===== config.mk =====
export PLATFORM = asap7
export DESIGN_NAME = l1_rr_arbiter_flat
export DESIGN_NICKNAME = d
export VERILOG_FILES = /design/src/rtl/l1_rr_arbiter_if.sv /design/src/rtl/l1_rr_arbiter.sv /design/src/flat_wrapper.sv
export SDC_FILE = /design/constraint.sdc
export NUM_CORES = 1
export LEC_CHECK = 0
export BUFFER_PORTS_ARGS = -buffer_cell BUFx2_ASAP7_75t_R
export CAP_MARGIN = 30
export CORE_ASPECT_RATIO = 1.75
export CORE_MARGIN = 0.5
export CORE_UTILIZATION = 45
export CORNER = BC
export DETAILED_ROUTE_END_ITERATION = 8
export PLACE_DENSITY = 0.83
export REMOVE_ABC_BUFFERS = 1
export SLEW_MARGIN = 10
export SYNTH_ARGS = -nofsm -noshare
export SYNTH_HDL_FRONTEND = slang
export SYNTH_SLANG_ARGS = --single-unit
export TNS_END_PERCENT = 50

===== constraint.sdc =====
# times in ps, capacitances in fF
create_clock -name clk -period 280 [get_ports clk]
set_clock_uncertainty 5 [all_clocks]
set_input_delay 14 -clock clk [delete_from_list [all_inputs] [get_ports clk]]
set_output_delay 14 -clock clk [all_outputs]
set_load 10 [all_outputs]

===== src/rtl/l1_rr_arbiter_if.sv =====
// rtl/l1_rr_arbiter_if.sv - requestor and memory-port signal bundle for l1_rr_arbiter
// master = requestors plus memory model, slave = the arbiter.
interface l1_rr_arbiter_if #(
  parameter int NUM_PORTS = 4,
  parameter int ADDR_W    = 32,
  parameter int DATA_W    = 32,
  parameter int MAX_BURST = 4
);
  localparam int ID_W  = ($clog2(NUM_PORTS) < 1) ? 1 : $clog2(NUM_PORTS);
  localparam int LEN_W = ($clog2(MAX_BURST) < 1) ? 1 : $clog2(MAX_BURST);

  logic [NUM_PORTS-1:0]        req_valid;
  logic [NUM_PORTS*ADDR_W-1:0] req_addr;
  logic [NUM_PORTS-1:0]        req_rnw;
  logic [NUM_PORTS*LEN_W-1:0]  req_len;
  logic [NUM_PORTS*DATA_W-1:0] req_wdata;
  logic [NUM_PORTS-1:0]        req_ready;
  logic                        mem_req_valid;
  logic                        mem_req_ready;
  logic [ADDR_W-1:0]           mem_addr;
  logic                        mem_rnw;
  logic [LEN_W-1:0]            mem_len;
  logic [DATA_W-1:0]           mem_wdata;
  logic [ID_W-1:0]             mem_id;
  logic                        mem_rd_valid;
  logic [DATA_W-1:0]           mem_rd_data;
  logic [NUM_PORTS-1:0]        rd_valid;
  logic [DATA_W-1:0]           rd_data;

  modport master (
    output req_valid, req_addr, req_rnw, req_len, req_wdata,
    output mem_req_ready, mem_rd_valid, mem_rd_data,
    input  req_ready, mem_req_valid, mem_addr, mem_rnw, mem_len,
    input  mem_wdata, mem_id, rd_valid, rd_data
  );

  modport slave (
    input  req_valid, req_addr, req_rnw, req_len, req_wdata,
    input  mem_req_ready, mem_rd_valid, mem_rd_data,
    output req_ready, mem_req_valid, mem_addr, mem_rnw, mem_len,
    output mem_wdata, mem_id, rd_valid, rd_data
  );
endinterface


===== src/rtl/l1_rr_arbiter.sv =====
// rtl/l1_rr_arbiter.sv - N-port L1 arbiter holding the shared memory port per transaction
// L1_ARB_FIXED_PRIORITY_EN selects lowest-index-wins; default is round-robin.
module l1_rr_arbiter #(
  parameter int NUM_PORTS = 4,
  parameter int ADDR_W    = 32,
  parameter int DATA_W    = 32,
  parameter int MAX_BURST = 4
) (
  input  logic           clk,
  input  logic           rst,
  l1_rr_arbiter_if.slave bus
);
  localparam int ID_W  = ($clog2(NUM_PORTS) < 1) ? 1 : $clog2(NUM_PORTS);
  localparam int LEN_W = ($clog2(MAX_BURST) < 1) ? 1 : $clog2(MAX_BURST);

  localparam logic [1:0] S_IDLE      = 2'd0;
  localparam logic [1:0] S_ISSUE     = 2'd1;
  localparam logic [1:0] S_READ_WAIT = 2'd2;

  logic [1:0]           state;
  logic [LEN_W-1:0]     beat_cnt;
  logic [ADDR_W-1:0]    addr_q;
  logic                 rnw_q;
  logic [LEN_W-1:0]     len_q;
  logic [DATA_W-1:0]    wdata_q;
  logic [ID_W-1:0]      id_q;
  logic [NUM_PORTS-1:0] grant_oh;
  logic                 win_found;
  int                   win;

`ifndef L1_ARB_FIXED_PRIORITY_EN
  logic [ID_W-1:0]      rr_ptr;
`endif

  always_comb begin
    win       = 0;
    win_found = 1'b0;
`ifdef L1_ARB_FIXED_PRIORITY_EN
    for (int i = NUM_PORTS - 1; i >= 0; i--) begin
      if (bus.req_valid[i]) begin
        win       = i;
        win_found = 1'b1;
      end
    end
`else
    // Search starts one past the last granted port so it ends up lowest priority.
    for (int k = 1; k <= NUM_PORTS; k++) begin
      if (!win_found && bus.req_valid[(int'(rr_ptr) + k) % NUM_PORTS]) begin
        win       = (int'(rr_ptr) + k) % NUM_PORTS;
        win_found = 1'b1;
      end
    end
`endif
  end

  always_comb begin
    grant_oh = '0;
    grant_oh[id_q] = 1'b1;
  end

  always_ff @(posedge clk or posedge rst) begin
    if (rst) begin
      state    <= S_IDLE;
      beat_cnt <= '0;
      addr_q   <= '0;
      rnw_q    <= 1'b0;
      len_q    <= '0;
      wdata_q  <= '0;
      id_q     <= '0;
`ifndef L1_ARB_FIXED_PRIORITY_EN
      rr_ptr   <= ID_W'(NUM_PORTS - 1);
`endif
    end else begin
      case (state)
        S_IDLE: begin
          if (win_found) begin
            addr_q  <= bus.req_addr[win*ADDR_W +: ADDR_W];
            rnw_q   <= bus.req_rnw[win];
            len_q   <= bus.req_len[win*LEN_W +: LEN_W];
            wdata_q <= bus.req_wdata[win*DATA_W +: DATA_W];
            id_q    <= ID_W'(win);
            state   <= S_ISSUE;
          end
        end
        S_ISSUE: begin
          if (bus.mem_req_ready) begin
`ifndef L1_ARB_FIXED_PRIORITY_EN
            rr_ptr <= id_q;
`endif
            beat_cnt <= '0;
            state    <= rnw_q ? S_READ_WAIT : S_IDLE;
          end
        end
        S_READ_WAIT: begin
          if (bus.mem_rd_valid) begin
            if (beat_cnt == len_q) state <= S_IDLE;
            else                   beat_cnt <= beat_cnt + 1'b1;
          end
        end
        default: state <= S_IDLE;
      endcase
    end
  end

  assign bus.mem_req_valid = (state == S_ISSUE);
  assign bus.mem_addr      = addr_q;
  assign bus.mem_rnw       = rnw_q;
  assign bus.mem_len       = len_q;
  assign bus.mem_wdata     = wdata_q;
  assign bus.mem_id        = id_q;
  assign bus.req_ready     = (state == S_ISSUE && bus.mem_req_ready) ? grant_oh : '0;
  assign bus.rd_valid      = (state == S_READ_WAIT && bus.mem_rd_valid) ? grant_oh : '0;
  assign bus.rd_data       = bus.mem_rd_data;
endmodule


===== src/flat_wrapper.sv =====
// flat-port wrapper written by rule: the top's interface ports become plain ports
module l1_rr_arbiter_flat 
#(
  parameter int NUM_PORTS = 4,
  parameter int ADDR_W    = 32,
  parameter int DATA_W    = 32,
  parameter int MAX_BURST = 4
)
  (clk, rst, bus_req_valid, bus_req_addr, bus_req_rnw, bus_req_len, bus_req_wdata, bus_mem_req_ready, bus_mem_rd_valid, bus_mem_rd_data, bus_req_ready, bus_mem_req_valid, bus_mem_addr, bus_mem_rnw, bus_mem_len, bus_mem_wdata, bus_mem_id, bus_rd_valid, bus_rd_data);
  l1_rr_arbiter_if #(.NUM_PORTS(NUM_PORTS), .ADDR_W(ADDR_W), .DATA_W(DATA_W), .MAX_BURST(MAX_BURST)) bus_i ();
  input  logic clk;
  input  logic rst;
  input wire logic [$bits(bus_i.req_valid)-1:0] bus_req_valid;
  input wire logic [$bits(bus_i.req_addr)-1:0] bus_req_addr;
  input wire logic [$bits(bus_i.req_rnw)-1:0] bus_req_rnw;
  input wire logic [$bits(bus_i.req_len)-1:0] bus_req_len;
  input wire logic [$bits(bus_i.req_wdata)-1:0] bus_req_wdata;
  input wire logic [$bits(bus_i.mem_req_ready)-1:0] bus_mem_req_ready;
  input wire logic [$bits(bus_i.mem_rd_valid)-1:0] bus_mem_rd_valid;
  input wire logic [$bits(bus_i.mem_rd_data)-1:0] bus_mem_rd_data;
  output wire logic [$bits(bus_i.req_ready)-1:0] bus_req_ready;
  output wire logic [$bits(bus_i.mem_req_valid)-1:0] bus_mem_req_valid;
  output wire logic [$bits(bus_i.mem_addr)-1:0] bus_mem_addr;
  output wire logic [$bits(bus_i.mem_rnw)-1:0] bus_mem_rnw;
  output wire logic [$bits(bus_i.mem_len)-1:0] bus_mem_len;
  output wire logic [$bits(bus_i.mem_wdata)-1:0] bus_mem_wdata;
  output wire logic [$bits(bus_i.mem_id)-1:0] bus_mem_id;
  output wire logic [$bits(bus_i.rd_valid)-1:0] bus_rd_valid;
  output wire logic [$bits(bus_i.rd_data)-1:0] bus_rd_data;
  assign bus_i.req_valid = bus_req_valid;
  assign bus_i.req_addr = bus_req_addr;
  assign bus_i.req_rnw = bus_req_rnw;
  assign bus_i.req_len = bus_req_len;
  assign bus_i.req_wdata = bus_req_wdata;
  assign bus_i.mem_req_ready = bus_mem_req_ready;
  assign bus_i.mem_rd_valid = bus_mem_rd_valid;
  assign bus_i.mem_rd_data = bus_mem_rd_data;
  assign bus_req_ready = bus_i.req_ready;
  assign bus_mem_req_valid = bus_i.mem_req_valid;
  assign bus_mem_addr = bus_i.mem_addr;
  assign bus_mem_rnw = bus_i.mem_rnw;
  assign bus_mem_len = bus_i.mem_len;
  assign bus_mem_wdata = bus_i.mem_wdata;
  assign bus_mem_id = bus_i.mem_id;
  assign bus_rd_valid = bus_i.rd_valid;
  assign bus_rd_data = bus_i.rd_data;
  l1_rr_arbiter #(.NUM_PORTS(NUM_PORTS), .ADDR_W(ADDR_W), .DATA_W(DATA_W), .MAX_BURST(MAX_BURST)) u_core (.clk(clk), .rst(rst), .bus(bus_i));
endmodule

After elaboration in Yosys (flattened, before gate mapping):

Cells that the tools add are included.

* flip-flop bits (word level): 75
* bits in latches: 0
* memory bits (writable): 0
* ROM bits: 0
* output and inout bits: 110
* logic and storage cells: 91
* memories: 0

* add/sub/neg operators: 5
* multipliers: 0
* div/mod/pow operators: 0
* order comparisons: 7
* eq/ne operators: 8
* shift-type cells: 3
* mux-type cells: 37
* bitwise gates (word level): 4
* reductions and logical operators: 19

Operators with widths (count)
* variable part select 128 x 32 -> 32 bit: 2
* two-way mux 32 bit: 4
* < comparator 32 x 4 -> 1 bit (second input constant): 1
* variable part select 8 x 32 -> 2 bit: 1
* < comparator 3 x 4 -> 1 bit (second input constant): 4
* two-way mux 2 bit: 8
* two-way mux 1 bit: 15
* binary-select mux 1 bit (select 2 bit): 5
* two-way mux 4 bit: 2
* AND reduction 4 bit: 2
* OR reduction 2 bit: 4
* adder 2 x 1 -> 2 bit (second input constant): 3
* logical AND 1 bit: 6
* inequality test 2 bit (second input constant): 3
* one-hot mux 2 bit (3 select lines): 1
* adder 2 bit (second input constant): 2
* bitwise AND 1 bit (first input constant): 4
* inequality test 2 x 1 -> 1 bit (second input constant): 2
* one-hot mux 2 bit (2 select lines): 1
* AND reduction 2 bit: 2
* zero test 1 bit: 3
* < comparator 2 x 3 -> 1 bit (second input constant): 1
* demux 1 bit (select 2 bit): 1
* equality test 2 x 1 -> 1 bit (second input constant): 1
* 5 further kinds: 5

Logic depth before layout (Yosys ltp):

Gate-level depths: netlist (run 1).

* depth in word-level cells: 19
* depth in mapped cells: 9
* depth with buffers taken out: 6

Least setup slack after synthesis (run 1):

Ideal clock, no wire load.

* kind: reg-to-reg
* start: register u_core.rr_ptr[1]
* end: register u_core.wdata_q[31] (netlist: u_core.bus.mem_wdata[31])
* library setup time: 14.9 ps
* arrival time: 187.4 ps
* setup slack: 72.8 ps
* cell stages (with the launch flop): 8
* path buffers: 2
* path through: DFFASRHQNx1 INVx2 OA211x2 OAI21x1 BUFx2 BUFx2 AO21x1 AO221x1

* word-level cells in the longest chain between the ends: 15
* elaborated cells on any way between the ends: 40
* those cells by class: 4 x add/sub; 1 x shift; 20 x mux; 4 x bitwise; 11 x reduce/logical

Ends and longest elaborated chain
* start, declared: line l1_rr_arbiter.sv:32 `logic [ID_W-1:0] rr_ptr;`
* start signal, assigned: line l1_rr_arbiter.sv:71 `rr_ptr <= ID_W'(NUM_PORTS - 1);`
* start signal, assigned: line l1_rr_arbiter.sv:88 `rr_ptr <= id_q;`
* adder 2 x 1 -> 2 bit: line l1_rr_arbiter.sv:48, l1_rr_arbiter.sv:49
* binary-select mux 1 bit (select 2 bit): line l1_rr_arbiter.sv:48 `if (!win_found && bus.req_valid[(int'(rr_ptr) + k) % NUM_PORTS]) begin`
* two-way mux 1 bit (implied by the code) (2 in a row): line l1_rr_arbiter.sv:48
* two-way mux 1 bit: line l1_rr_arbiter.sv:48
* zero test 1 bit: line l1_rr_arbiter.sv:48
* logical AND 1 bit: line l1_rr_arbiter.sv:48
* two-way mux 1 bit: line l1_rr_arbiter.sv:48
* zero test 1 bit: line l1_rr_arbiter.sv:48
* logical AND 1 bit: line l1_rr_arbiter.sv:48
* two-way mux 1 bit: line l1_rr_arbiter.sv:48
* zero test 1 bit: line l1_rr_arbiter.sv:48
* logical AND 1 bit: line l1_rr_arbiter.sv:48
* two-way mux 32 bit / two-way mux 1 bit (equally long branches): line l1_rr_arbiter.sv:48
* variable part select 128 x 32 -> 32 bit / AND reduction 2 bit (equally long branches)
* end signal, assigned: line l1_rr_arbiter.sv:80 `wdata_q <= bus.req_wdata[win*DATA_W +: DATA_W];`
* end, declared: line l1_rr_arbiter.sv:25 `logic [DATA_W-1:0] wdata_q;`

Several ways; a longest one is shown, not always the timed one. The select of a mux whose other input is x is not followed.
A chain may end at the register's enable or synchronous reset.

Worst setup path after layout (run 1):

* start: register u_core.rr_ptr[1]
* end: register u_core.wdata_q[0] (netlist: u_core.bus.mem_wdata[0])

Same word-level chain as after synthesis.

==> results of run 1 <==
stage by stage:
stage,hold WS (ps),total power (W)
2_1_floorplan,14.36,0.003002
3_3_place_gp,19.09,0.003419
3_5_place_dp,18.86,0.003436
4_1_cts,-11.90,0.004195
5_1_grt,-0.5226,0.004410
6_report,2.164,0.004299
synth_stat cells, types with 2 or more instances:
library cell / n / share of area
NAND2x1: 6 / 0.0063
OA211x2: 2 / 0.0028
DFFASRHQNx1: 75 / 0.34
OR3x1: 2 / 0.0021
OAI21x1: 2 / 0.0028
AND2x2: 207 / 0.22
AND3x1: 6 / 0.0063
AO21x1: 121 / 0.13
AND4x1: 3 / 0.0037
BUFx6f: 8 / 0.014
BUFx2: 77 / 0.067
OA21x2: 24 / 0.029
XOR2x2: 2 / 0.0038
INVx1: 79 / 0.041
AO221x1: 67 / 0.12
sequential cells by signal, summed over array words and instances (netlist names):
register              count
u_core.beat_cnt           2
u_core.bus.mem_addr      32
u_core.bus.mem_id         2
u_core.bus.mem_len        2
u_core.bus.mem_rnw        1
u_core.bus.mem_wdata     32
u_core.rr_ptr             2
u_core.state              2
per-layer routing:
layer  track usage  vias up  share of wire
M7               0        -              0
M6         0.02794        8          0.015
M5         0.05644       40          0.060
M4         0.07962      232           0.17
M3          0.3078      963           0.48
M2          0.3113     4568           0.27
M1               -     3489              -
worst reg2reg max path, stage by stage (launching register included):
cell         delay, ps
DFFASRHQNx1         49
INVx2               11
OA211x2             31
OA21x2              21
BUFx6f              25
AND2x2              55
AO21x1              16
BUFx2               13
AO221x1             19
BUFx2               14
worst min-delay path by stage:
stage	slack (ps)	cells past startpoint	end	startpoint
global route	-0.5	4	u_core.bus.mem_wdata[4]	bus_req_wdata[4]
CTS	-12	3	u_core.bus.mem_wdata[5]	bus_req_wdata[37]
detailed placement	19	2	u_core.bus.mem_wdata[6]	rst
global placement	19	2	u_core.bus.mem_addr[4]	rst
finish	2	4	u_core.bus.mem_wdata[12]	bus_req_wdata[108]
floorplan	14	1	u_core.state[1]	bus_mem_req_ready
area by class of cell:
cell class                 instances  area, um^2
sequential                        75       28.43
tie                               75       3.281
inverter                          80       3.528
tap                              132       3.849
fill                             815       49.06
multi-input combinational        451       44.60
clock inverter                     2      0.1458
clock buffer                      14       1.968
timing repair buffer             637       47.01
placed cells by master, fill, tap and decap left out, types with 2 or more instances in the layout:
cell type / Yosys / routed
AND3x1: 6 / 6
AND4x1: 3 / 3
OR3x1: 2 / 2
TIEHIx1: 1 / 75
BUFx4: 0 / 9
OA21x2: 24 / 24
BUFx8: 0 / 2
OA211x2: 2 / 2
AO21x1: 121 / 121
AO221x1: 67 / 67
NAND2x1: 6 / 6
AND2x2: 207 / 207
INVx3: 0 / 2
INVx1: 79 / 78
BUFx12: 0 / 3
DFFASRHQNx1: 75 / 75
INVx2: 1 / 2
BUFx3: 0 / 4
BUFx6f: 8 / 7
BUFx2: 77 / 626
OAI21x1: 2 / 2
XOR2x2: 2 / 2
cells by family after synthesis:
logic type,count (synthesis)
AO/OA/AOI/OAI,221
XOR/XNOR,2
AND/OR/NAND/NOR,228
buffers and inverters,165
flip-flops,75
other,1
where the power goes:
group	switching (W)	leakage, nW	internal, W
combinational	0.00172	62.2	0.00148
clock	0.000146	1.77	0.000184
sequential	0.0000886	8.52	0.000682
repair_timing:
item	4_1_cts	5_1_grt
resized for setup	0	0
hold buffers	240	33
endpoints found under the hold margin	81	22
setup endpoints to repair	0	0
==> metrics.md, run 1 <==
| Metric | Value |
|---|---|
| Die area | 214.6 um^2 |
| Clk root buf | BUFx4 |
| Simple-gate share of the synthesized area | 0.2429 |
| M3 WL post-DR | 1413 um |
| CP arrival | 303 ps |
| Max Clk Rate | 3809 MHz |
| Tcrit/Tclk final | 0.9377 |
| Synth Flop Type | DFFASRHQNx1 |
| Total congestion overflow | 0 |
| Pwr dens | 32370 nW/um^2 |
| Cell row count | 66 |
| Critical path destination | u_core.bus.mem_wdata[0] |
| Dpl cells | 1177 |
| HPWL after detailed placement | 1834 um |
| Crit. End Element | flop |
| Post-layout minimum cycle time | 262.6 ps |
| Largest family of logic cells by synthesized area | compound AO/OA/AOI/OAI gates |
| Reg2Reg Setup Slack | 17 ps |
| Final TNS setup | 0 ps |
| Final worst-path setup slack | 17.45 ps |
| Yosys synthesis warning count | 1 |
| Placed standard-cell area | 110.8 um^2 |
| Setup-failing EPs final | 0 |
| Vias | 9300 |
| Post-Syn Area | 83.37 um^2 |
| CTS clock-pin slew for the worst setup and hold paths | 18 ps |
| CORE AREA | 181.9 um^2 |
| Die X | 11.29 um |
| CTS Sinks | 75 |
| Top delay family on crit path | compound AO/OA/AOI/OAI gates |
| First-pass GRT wire length | 4236 um |
| Final Max Tran Viols | 0 |
| # DRC | 0 |
| Average wire per cell in the routed design | 2.006 um |
| Die Y | 19.01 um |
| Initial DRT Pass Iterations | 4 |
| CP Buf/Inv Count | 4 |
| Non-Filler Instances | 1466 |
| CTS tree | built |
| Routed vias/inst | 6.344 |
| FFs w/ async S/R, synth | 1.000 |
| Clock Latency Late Sink | 48 ps |
| GR Util All Layers | 0.1567 |
| Initial Util | 0.4584 |
| Largest net degree at the start of global routing | 77 |
| Outcome | finished clean |
| Max cap viols | 0 |
| Slew @ Worst Pin | 146.4 ps |
| Design area | 132.8 um^2 |
| Port bufs | 353 |
| CP Cell Sequence | INVx2 -> OA211x2 -> OA21x2 -> BUFx6f -> AND2x2 -> AO21x1 -> BUFx2 -> AO221x1 -> BUFx2 |
| RSZ-0062 raised after global routing | false |
| Final hold viol count | 0 |
| Final net count | 1637 |
| Relative slew margins | 0.5425 |
| Crit path from | u_core.rr_ptr[1] |
| Pleak | 72.48 nW |
| CP Data Required Time | 320 ps |
| Post-Syn Instances | 692 |
| Fin util | 0.7302 |
| FF+latch count, synth | 75 |
| Avg Cell Area, Syn | 0.1205 um^2 |
| Detail Route Antenna Nets | 0 |
| Layout cell share with drive strength beyond 1 | 0.6694 |
| Wl on M2 | 800 um |
| Clock Path Buffers | 2 |
| Seq/Total Area, Yosys | 0.3410 |
| HP Class | primary input to flop |
| CTS Buf Count | 9 |
| Critical-path top delay cell | DFFASRHQNx1 |
| WP depth | 9 |
| # diodes | 0 |
| I/O pins | 418 |
| Total setup buffers inserted after CTS | 0 |
| Compound-cell area share of the yosys netlist | 0.2882 |
| Adder-cell share of the synthesized area | 0 |
| Post-synthesis xor/xnor area fraction | 0.003847 |
| Crit-path max cell delay | 49 ps |
| Most common cell on crit path | BUFx2 |
| Layout area overhead | 59.30% |
| Max VDD drop | 0.01311 V |
| Setup WS pre-CTS | 53.50 ps |
| GP Congestion | 0.5509 |
| Crit path kind | flop to flop |
| Worst r2r src | u_core.rr_ptr[1] |
| R2R cell count | 9 |
| Reg-to-Reg End | u_core.bus.mem_wdata[0] |
| Vias in the first global route | 8795 |
| Post-synthesis cell type count | 26 |
| Drt total wl | 2941 um |
| CP max FO | 76 |
| CP startpoint kind | flop |
| M4 WL | 505 um |
| Starting DRT DRC Count | 318 |
| H-Tree Level Count | 3 |
(Power assumes the default switching activity.)
==> run 2, diff against run 1 <==
--- a/config.mk
+++ b/config.mk
@@ -7,12 +7,14 @@
 export LEC_CHECK = 0
 export BUFFER_PORTS_ARGS = -buffer_cell BUFx2_ASAP7_75t_R
 export CAP_MARGIN = 30
+export CELL_PAD_IN_SITES_DETAIL_PLACEMENT = 1
+export CELL_PAD_IN_SITES_GLOBAL_PLACEMENT = 1
 export CORE_ASPECT_RATIO = 1.75
 export CORE_MARGIN = 0.5
-export CORE_UTILIZATION = 45
+export CORE_UTILIZATION = 32
 export CORNER = BC
 export DETAILED_ROUTE_END_ITERATION = 8
-export PLACE_DENSITY = 0.83
+export PLACE_DENSITY_LB_ADDON = 0.1
 export REMOVE_ABC_BUFFERS = 1
 export SLEW_MARGIN = 10
 export SYNTH_ARGS = -nofsm -noshare
==> run 2 against run 1 <==
  * Routed wire length grew 2.8%
  * Worst hold slack lost 0.35 ps
  * Count of clock-buffer cells in the layout shrank 1
  * Maximum frequency shrank 1.3%
  * Via count shrank 3.5%
  * Register-to-register slack lost 4 ps
  * Core utilization shrank 22 points
  * Sequential share of layout area grew 0.16 points
==> metrics.md, run 2 (same netlist as run 1, synthesis figures left out) <==
| Metric | Value |
|---|---|
| Flop pwr share | 0.182 (+0.003) |
| Slew @ Worst Pin | 149.2 ps (+2.795 ps) |
| Post-layout minimum cycle time | 266.1 ps (+3.562 ps) |
| Cell row count | 78 (+18%) |
| R2R cell count | 9 (unchanged) |
| GP Congestion | 0.5584 (+1.4%) |
| CORE AREA | 255.9 um^2 (+41%) |
| Most frequent cells in the layout | BUFx2 (607), AND2x2 (207), AO21x1 (121) |
| CTS tree | built |
| HPWL after detailed placement | 2127 um (+16%) |
| Most used routing layer | M3 |
| Detail Route Antenna Nets | 0 (unchanged) |
| Clk root buf | BUFx4 |
| Vias | 8978 (-3.5%) |
| I/O pins | 418 (unchanged) |
| Post-layout power | 0.004219 W (-1.9%) |
| Average wire per cell in the routed design | 2.056 um (+2.5%) |
| # diodes | 0 (unchanged) |
| Setup-failing EPs final | 0 (unchanged) |
| HP Class | primary input to flop |
| Drt total wl | 3023 um (+2.8%) |
| Clock network power share | 0.068 (-0.009) |
| Final hold viol count | 0 (unchanged) |
| Die Y | 22.35 um (+18%) |
| CP Data Required Time | 319 ps (about the same) |
| CP startpoint kind | flop |
| GR Util All Layers | 0.1240 (-0.03278) |
| H-Tree Level Count | 3 (unchanged) |
| Register area | 28.43 um^2 (unchanged) |
| Final Max Tran Viols | 0 (unchanged) |
| CTS Sinks | 75 (unchanged) |
| Pwr dens | 32010 nW/um^2 (-1.1%) |
| Crit path kind | flop to flop |
| Port bufs | 353 (unchanged) |
| Relative slew margins | 0.5338 (-0.008734) |
| Max Clk Rate | 3758 MHz (-1.3%) |
| Setup WS pre-CTS | 48.86 ps (-4.644 ps) |
| Placed standard-cell area | 111.7 um^2 (+0.79%) |
| Commonest non-fill, non-tap cell in the layout | BUFx2 |
| Total congestion overflow | 0 (unchanged) |
| Final net count | 1619 (-1.1%) |
| Routed vias/inst | 6.107 (-3.7%) |
| Initial DRT Pass Iterations | 5 (+1) |
| Multi-input logic area | 44.60 um^2 (unchanged) |
| CP max FO | 64 (-16%) |
| Tcrit/Tclk final | 0.9504 (+0.01272) |
| Layout cell share with drive strength beyond 1 | 0.6644 (-0.005032) |
| Pleak | 71.40 nW (-1.5%) |
| GR Layer Usage M4 | 0.06436 (-0.01526) |
| Clock Latency Late Sink | 47 ps (about the same) |
| GR Util M2 | 0.2365 (-0.07475) |
| Max cap viols | 0 (unchanged) |
| Initial Util | 0.3258 (-0.1326) |
| Largest net degree at the start of global routing | 75 (-2.6%) |
| M3 Use GR | 0.2490 (-0.05875) |
| # resized after CTS | 0 (unchanged) |
| Design area | 131.8 um^2 (-0.75%) |
| Clock Path Buffers | 2 (unchanged) |
| RSZ-0062 raised after global routing | false |
| CTS Buf Count | 9 (unchanged) |
| First-pass GRT wire length | 4647 um (+9.7%) |
| Reg2Reg Setup Slack | 14 ps (-4 ps) |
| Int Power | 0.002302 W (-1.9%) |
| CTS clock-pin slew for the worst setup and hold paths | 17 ps (about the same) |
| Net Sw Power | 0.001917 W (-1.8%) |
| Die area | 295.1 um^2 (+38%) |
| Switching part of the total | 0.4544 (about the same) |
| Outcome | finished clean |
| Starting DRT DRC Count | 264 (-17%) |
| Max VDD drop | 0.008530 V (-35%) |
| # DRC | 0 (unchanged) |
| Layout area overhead | 58.12% |
| Filler instances | 2098 (+160%) |
| WHS Path Cells | 4 (unchanged) |
| Crit. End Element | flop |
| Combinational share of power | 0.750 (+0.006) |
| Die X | 13.20 um (+17%) |
| Min Hold Slack | 1.813 ps (-0.3506 ps) |
| Final worst-path setup slack | 13.88 ps (-3.562 ps) |
| Vias in the first global route | 9291 (+5.6%) |
| CP arrival | 305 ps (+3 ps) |
run 2: cell count changes in the layout (fill, tap and decap cells not counted):
| cell | delta |
|---|---|
| BUFx3 | +2 |
| BUFx2 | -19 |
| BUFx8 | -1 |
| INVx3 | -1 |
| BUFx12 | -1 |
run 2: metrics by stage:
stage                     TNS, ps  instances    util
after global placement          0       1203  0.4364
after CTS                       0       1461  0.5126
final                           0       1470  0.5152
after global routing            0       1470  0.5152
after detailed placement        0       1203  0.4364
after floorplan             -7175        681       -
run 2: power groups by stage:
stage / clock, W / sequential [W] / combinational [W]
after floorplan: 0 / 0.000770 / 0.00223
after global placement: 0 / 0.000777 / 0.00270
after detailed placement: 0 / 0.000780 / 0.00271
after CTS: 0.000293 / 0.000769 / 0.00315
after global routing: 0.000304 / 0.000778 / 0.00330
final: 0.000287 / 0.000768 / 0.00316
run 2: metal layers:
metal	wire length, um	share of wire
M7	0	0
M6	49	0.016
M5	192	0.064
M4	351	0.12
M3	1406	0.47
M2	1023	0.34
run 2: critical path, stage by stage (launching register included):
cell and delay [ps]:
DFFASRHQNx1 48, INVx2 10, OA211x2 31, OA21x2 21, BUFx6f 20, AND2x2 32, AO21x1 16, BUFx2 14
AO221x1 19, BUFx2 14
run 2: final timing paths:
| kind | endpoint | from |
|---|---|---|
| setup / recovery | u_core.bus.mem_wdata[22] | u_core.rr_ptr[1] |
| hold / removal | u_core.bus.mem_addr[12] | bus_req_addr[76] |
| setup reg to reg | u_core.bus.mem_wdata[22] | u_core.rr_ptr[1] |
| hold reg to reg | u_core.beat_cnt[0] | u_core.beat_cnt[0] |
| max in group asynchronous | u_core.bus.mem_rnw | rst |
| min in group asynchronous | u_core.bus.mem_addr[18] | rst |
run 2: area by class of cell:
type                       instances  area share
clock buffer                      13     0.01239
clock inverter                     1   0.0005530
inverter                          80     0.02677
multi-input combinational        451      0.3383
sequential                        75      0.2157
tap                              156     0.03451
tie                               75     0.02489
timing repair buffer             619      0.3469
run 2: timing repair:
action,4_1_cts,5_1_grt
setup buffers,0,0
hold buffers,244,9
setup endpoints to repair,0,0
endpoints found under the hold margin,101,6
==> run 3, diff against run 2 <==
==> constraint.sdc (replaced) <==
# times in ps, capacitances in fF
create_clock -name clk -period 290 [get_ports clk]
set_clock_uncertainty 5 [all_clocks]
set_input_delay 14.5 -clock clk [delete_from_list [all_inputs] [get_ports clk]]
set_output_delay 14.5 -clock clk [all_outputs]
set_load 10 [all_outputs]
==> run 3 against run 2 <==
  * Core utilization increased by 1.6 points
  * Count of clock-buffer cells in the layout stayed put
  * Worst hold slack better by 0.34 ps
  * Via count rose by 2.8%
  * Largest cell class unchanged
  * Register-to-register slack barely moved
  * Cell area rose by 3.2%
  * Sequential power shrank 3.4%
  * First-iteration DRC count down 31%
  * Global-route usage rose by 0.11 points
==> metrics.md, run 3 (same netlist as run 1, synthesis figures left out) <==
| Metric | Value |
|---|---|
| Wl on M2 | 1066 um (+4.2%) |
| Max VDD drop | 0.006407 V (-25%) |
| GP Congestion | 0.5657 (+1.3%) |
| Initial Util | 0.3258 (unchanged) |
| Final Max Tran Viols | 0 (unchanged) |
| Port bufs | 353 (unchanged) |
| Max cap viols | 0 (unchanged) |
| Clock Path Buffers | 2 (unchanged) |
| CORE AREA | 255.9 um^2 (unchanged) |
| Reg-to-Reg End | u_core.bus.mem_addr[12] |
| # diodes | 0 (unchanged) |
| Worst r2r src | u_core.rr_ptr[0] |
| Tcrit/Tclk final | 0.9502 (about the same) |
| Slew @ Worst Pin | 172.3 ps (+23.06 ps) |
| CP Data Required Time | 320 ps (about the same) |
| # resized after CTS | 0 (unchanged) |
| Largest net degree at the start of global routing | 71 (-5.3%) |
| Placed standard-cell area | 111.7 um^2 (about the same) |
| Initial DRT Pass Iterations | 4 (-1) |
| Final net count | 1674 (+3.4%) |
| Crit path kind | flop to flop |
| Critical path destination | u_core.bus.mem_addr[12] |
| Layout cell share with drive strength beyond 1 | 0.6783 (+0.01395) |
| Final TNS setup | 0 ps (unchanged) |
| CTS clock-pin slew for the worst setup and hold paths | 19 ps (about the same) |
| Detail Route Antenna Nets | 0 (unchanged) |
| Total congestion overflow | 0 (unchanged) |
| CP arrival | 306 ps (about the same) |
| H-Tree Level Count | 3 (unchanged) |
| CP startpoint kind | flop |
| First-pass GRT wire length | 4651 um (about the same) |
| Crit. End Element | flop |
| Commonest non-fill, non-tap cell in the layout | BUFx2 |
| M3 WL post-DR | 1487 um (+5.8%) |
| Crit path from | u_core.rr_ptr[0] |
| Relative slew margins | 0.4617 (-0.07205) |
| Die area | 295.1 um^2 (unchanged) |
| I/O pins | 418 (unchanged) |
| Cell row count | 78 (unchanged) |
| Clk root buf | BUFx4 |
| Vias | 9232 (+2.8%) |
| CTS tree | built |
| Starting DRT DRC Count | 182 (-31%) |
| Pwr dens | 30540 nW/um^2 (-4.6%) |
| Setup-failing EPs final | 0 (unchanged) |
| Vias in the first global route | 9249 (-0.45%) |
| Average wire per cell in the routed design | 2.069 um (+0.60%) |
| Routed vias/inst | 6.046 (-1.0%) |
| Drt total wl | 3159 um (+4.5%) |
| CTS Buf Count | 9 (unchanged) |
| Reg2Reg Setup Slack | 14 ps (about the same) |
| M4 WL | 374 um (+6.6%) |
| Filler instances | 2153 (+2.6%) |
| R2R cell count | 9 (unchanged) |
| Clock Latency Late Sink | 48 ps (about the same) |
| Outcome | finished clean |
| # DRC | 0 (unchanged) |
| HP Class | primary input to flop |
| CTS Sinks | 75 (unchanged) |
| Post-layout minimum cycle time | 275.5 ps (+9.433 ps) |
| Final hold viol count | 0 (unchanged) |
| Design area | 136.0 um^2 (+3.2%) |
| Post-layout power | 0.004154 W (-1.5%) |
| CP max FO | 35 (-45%) |
| Most frequent cells in the layout | BUFx2 (662), AND2x2 (207), AO21x1 (121) |
| Die Y | 22.35 um (unchanged) |
| Die X | 13.20 um (unchanged) |
| GR Util All Layers | 0.1250 (+0.001081) |
| Hold Startpoint | bus_req_wdata[109] |
| Pleak | 73.90 nW (+3.5%) |
| Layout area overhead | 63.17% |
| RSZ-0062 raised after global routing | false |
| Max Clk Rate | 3629 MHz (-3.4%) |
| HPWL after detailed placement | 2186 um (+2.8%) |
-- run 3: changes by cell type in the layout (fill, tap and decap cells not counted) --
cell and delta:
INVx3 +2, BUFx6f +1, BUFx2 +55, BUFx3 -1
-- run 3: timing repair --
action / CTS / global route
setup buffers: 0 / 0
endpoints found under the hold margin: 89 / 53
hold buffers: 247 / 61
-- run 3: layer usage --
layer	part of all wire	GRT usage	up-vias
M1	-	-	3563
M2	0.34	0.2389	4781
M3	0.47	0.2433	617
M4	0.12	0.06997	229
M5	0.058	0.05233	40
M6	0.015	0.02110	2
M7	0	0	-
-- run 3: area by class of cell --
| type | count | area [um^2] | share of cell area |
|---|---|---|---|
| Clock inverter | 3 | 0.2187 | 0.001608 |
| Tie cell | 75 | 3.281 | 0.02412 |
| Clock buffer | 13 | 1.633 | 0.01200 |
| Multi-Input combinational cell | 451 | 44.60 | 0.3279 |
| Inverter | 80 | 3.528 | 0.02594 |
| Timing Repair Buffer | 674 | 49.79 | 0.3660 |
| Sequential cell | 75 | 28.43 | 0.2090 |
| Tap cell | 156 | 4.549 | 0.03344 |
-- run 3: through the flow --
stage               hold slack, ps  std cells  worst slack, ps  utilization
detailed placement           24.21       1203            45.66       0.4366
CTS                         -12.93       1466            20.46       0.5142
global route               0.03920       1527            7.472       0.5316
global placement             24.21       1203            50.65       0.4366
floorplan                    14.86        681           -107.9            -
finish                       2.154       1527            14.45       0.5316
-- run 3: how the worst min path moves through the flow --
stage                                          end  slack, ps  cells past startpoint
after floorplan                    u_core.state[1]         15                      1
after global placement              bus_rd_data[7]         24                      0
after detailed placement            bus_rd_data[7]         24                      0
after CTS                   u_core.bus.mem_addr[1]        -13                      3
after global routing      u_core.bus.mem_wdata[23]       0.04                      4
final                     u_core.bus.mem_wdata[13]          2                      4
-- run 3: where the power goes --
part | switching [W] | total, W | internal [W]
clock network | 0.000146 | 0.000291 | 0.000145
registers | 0.0000832 | 0.000742 | 0.000659
logic | 0.00165 | 0.00312 | 0.00147
-- run 3: worst max-delay path, stage by stage (launching register included) --
cell and delay [ps]:
DFFASRHQNx1 50, AND2x2 23, AOI211x1 15, OA21x2 37, BUFx3 37, AND2x2 25
AO21x1 11, BUFx2 13, AO221x1 17, BUFx2 14
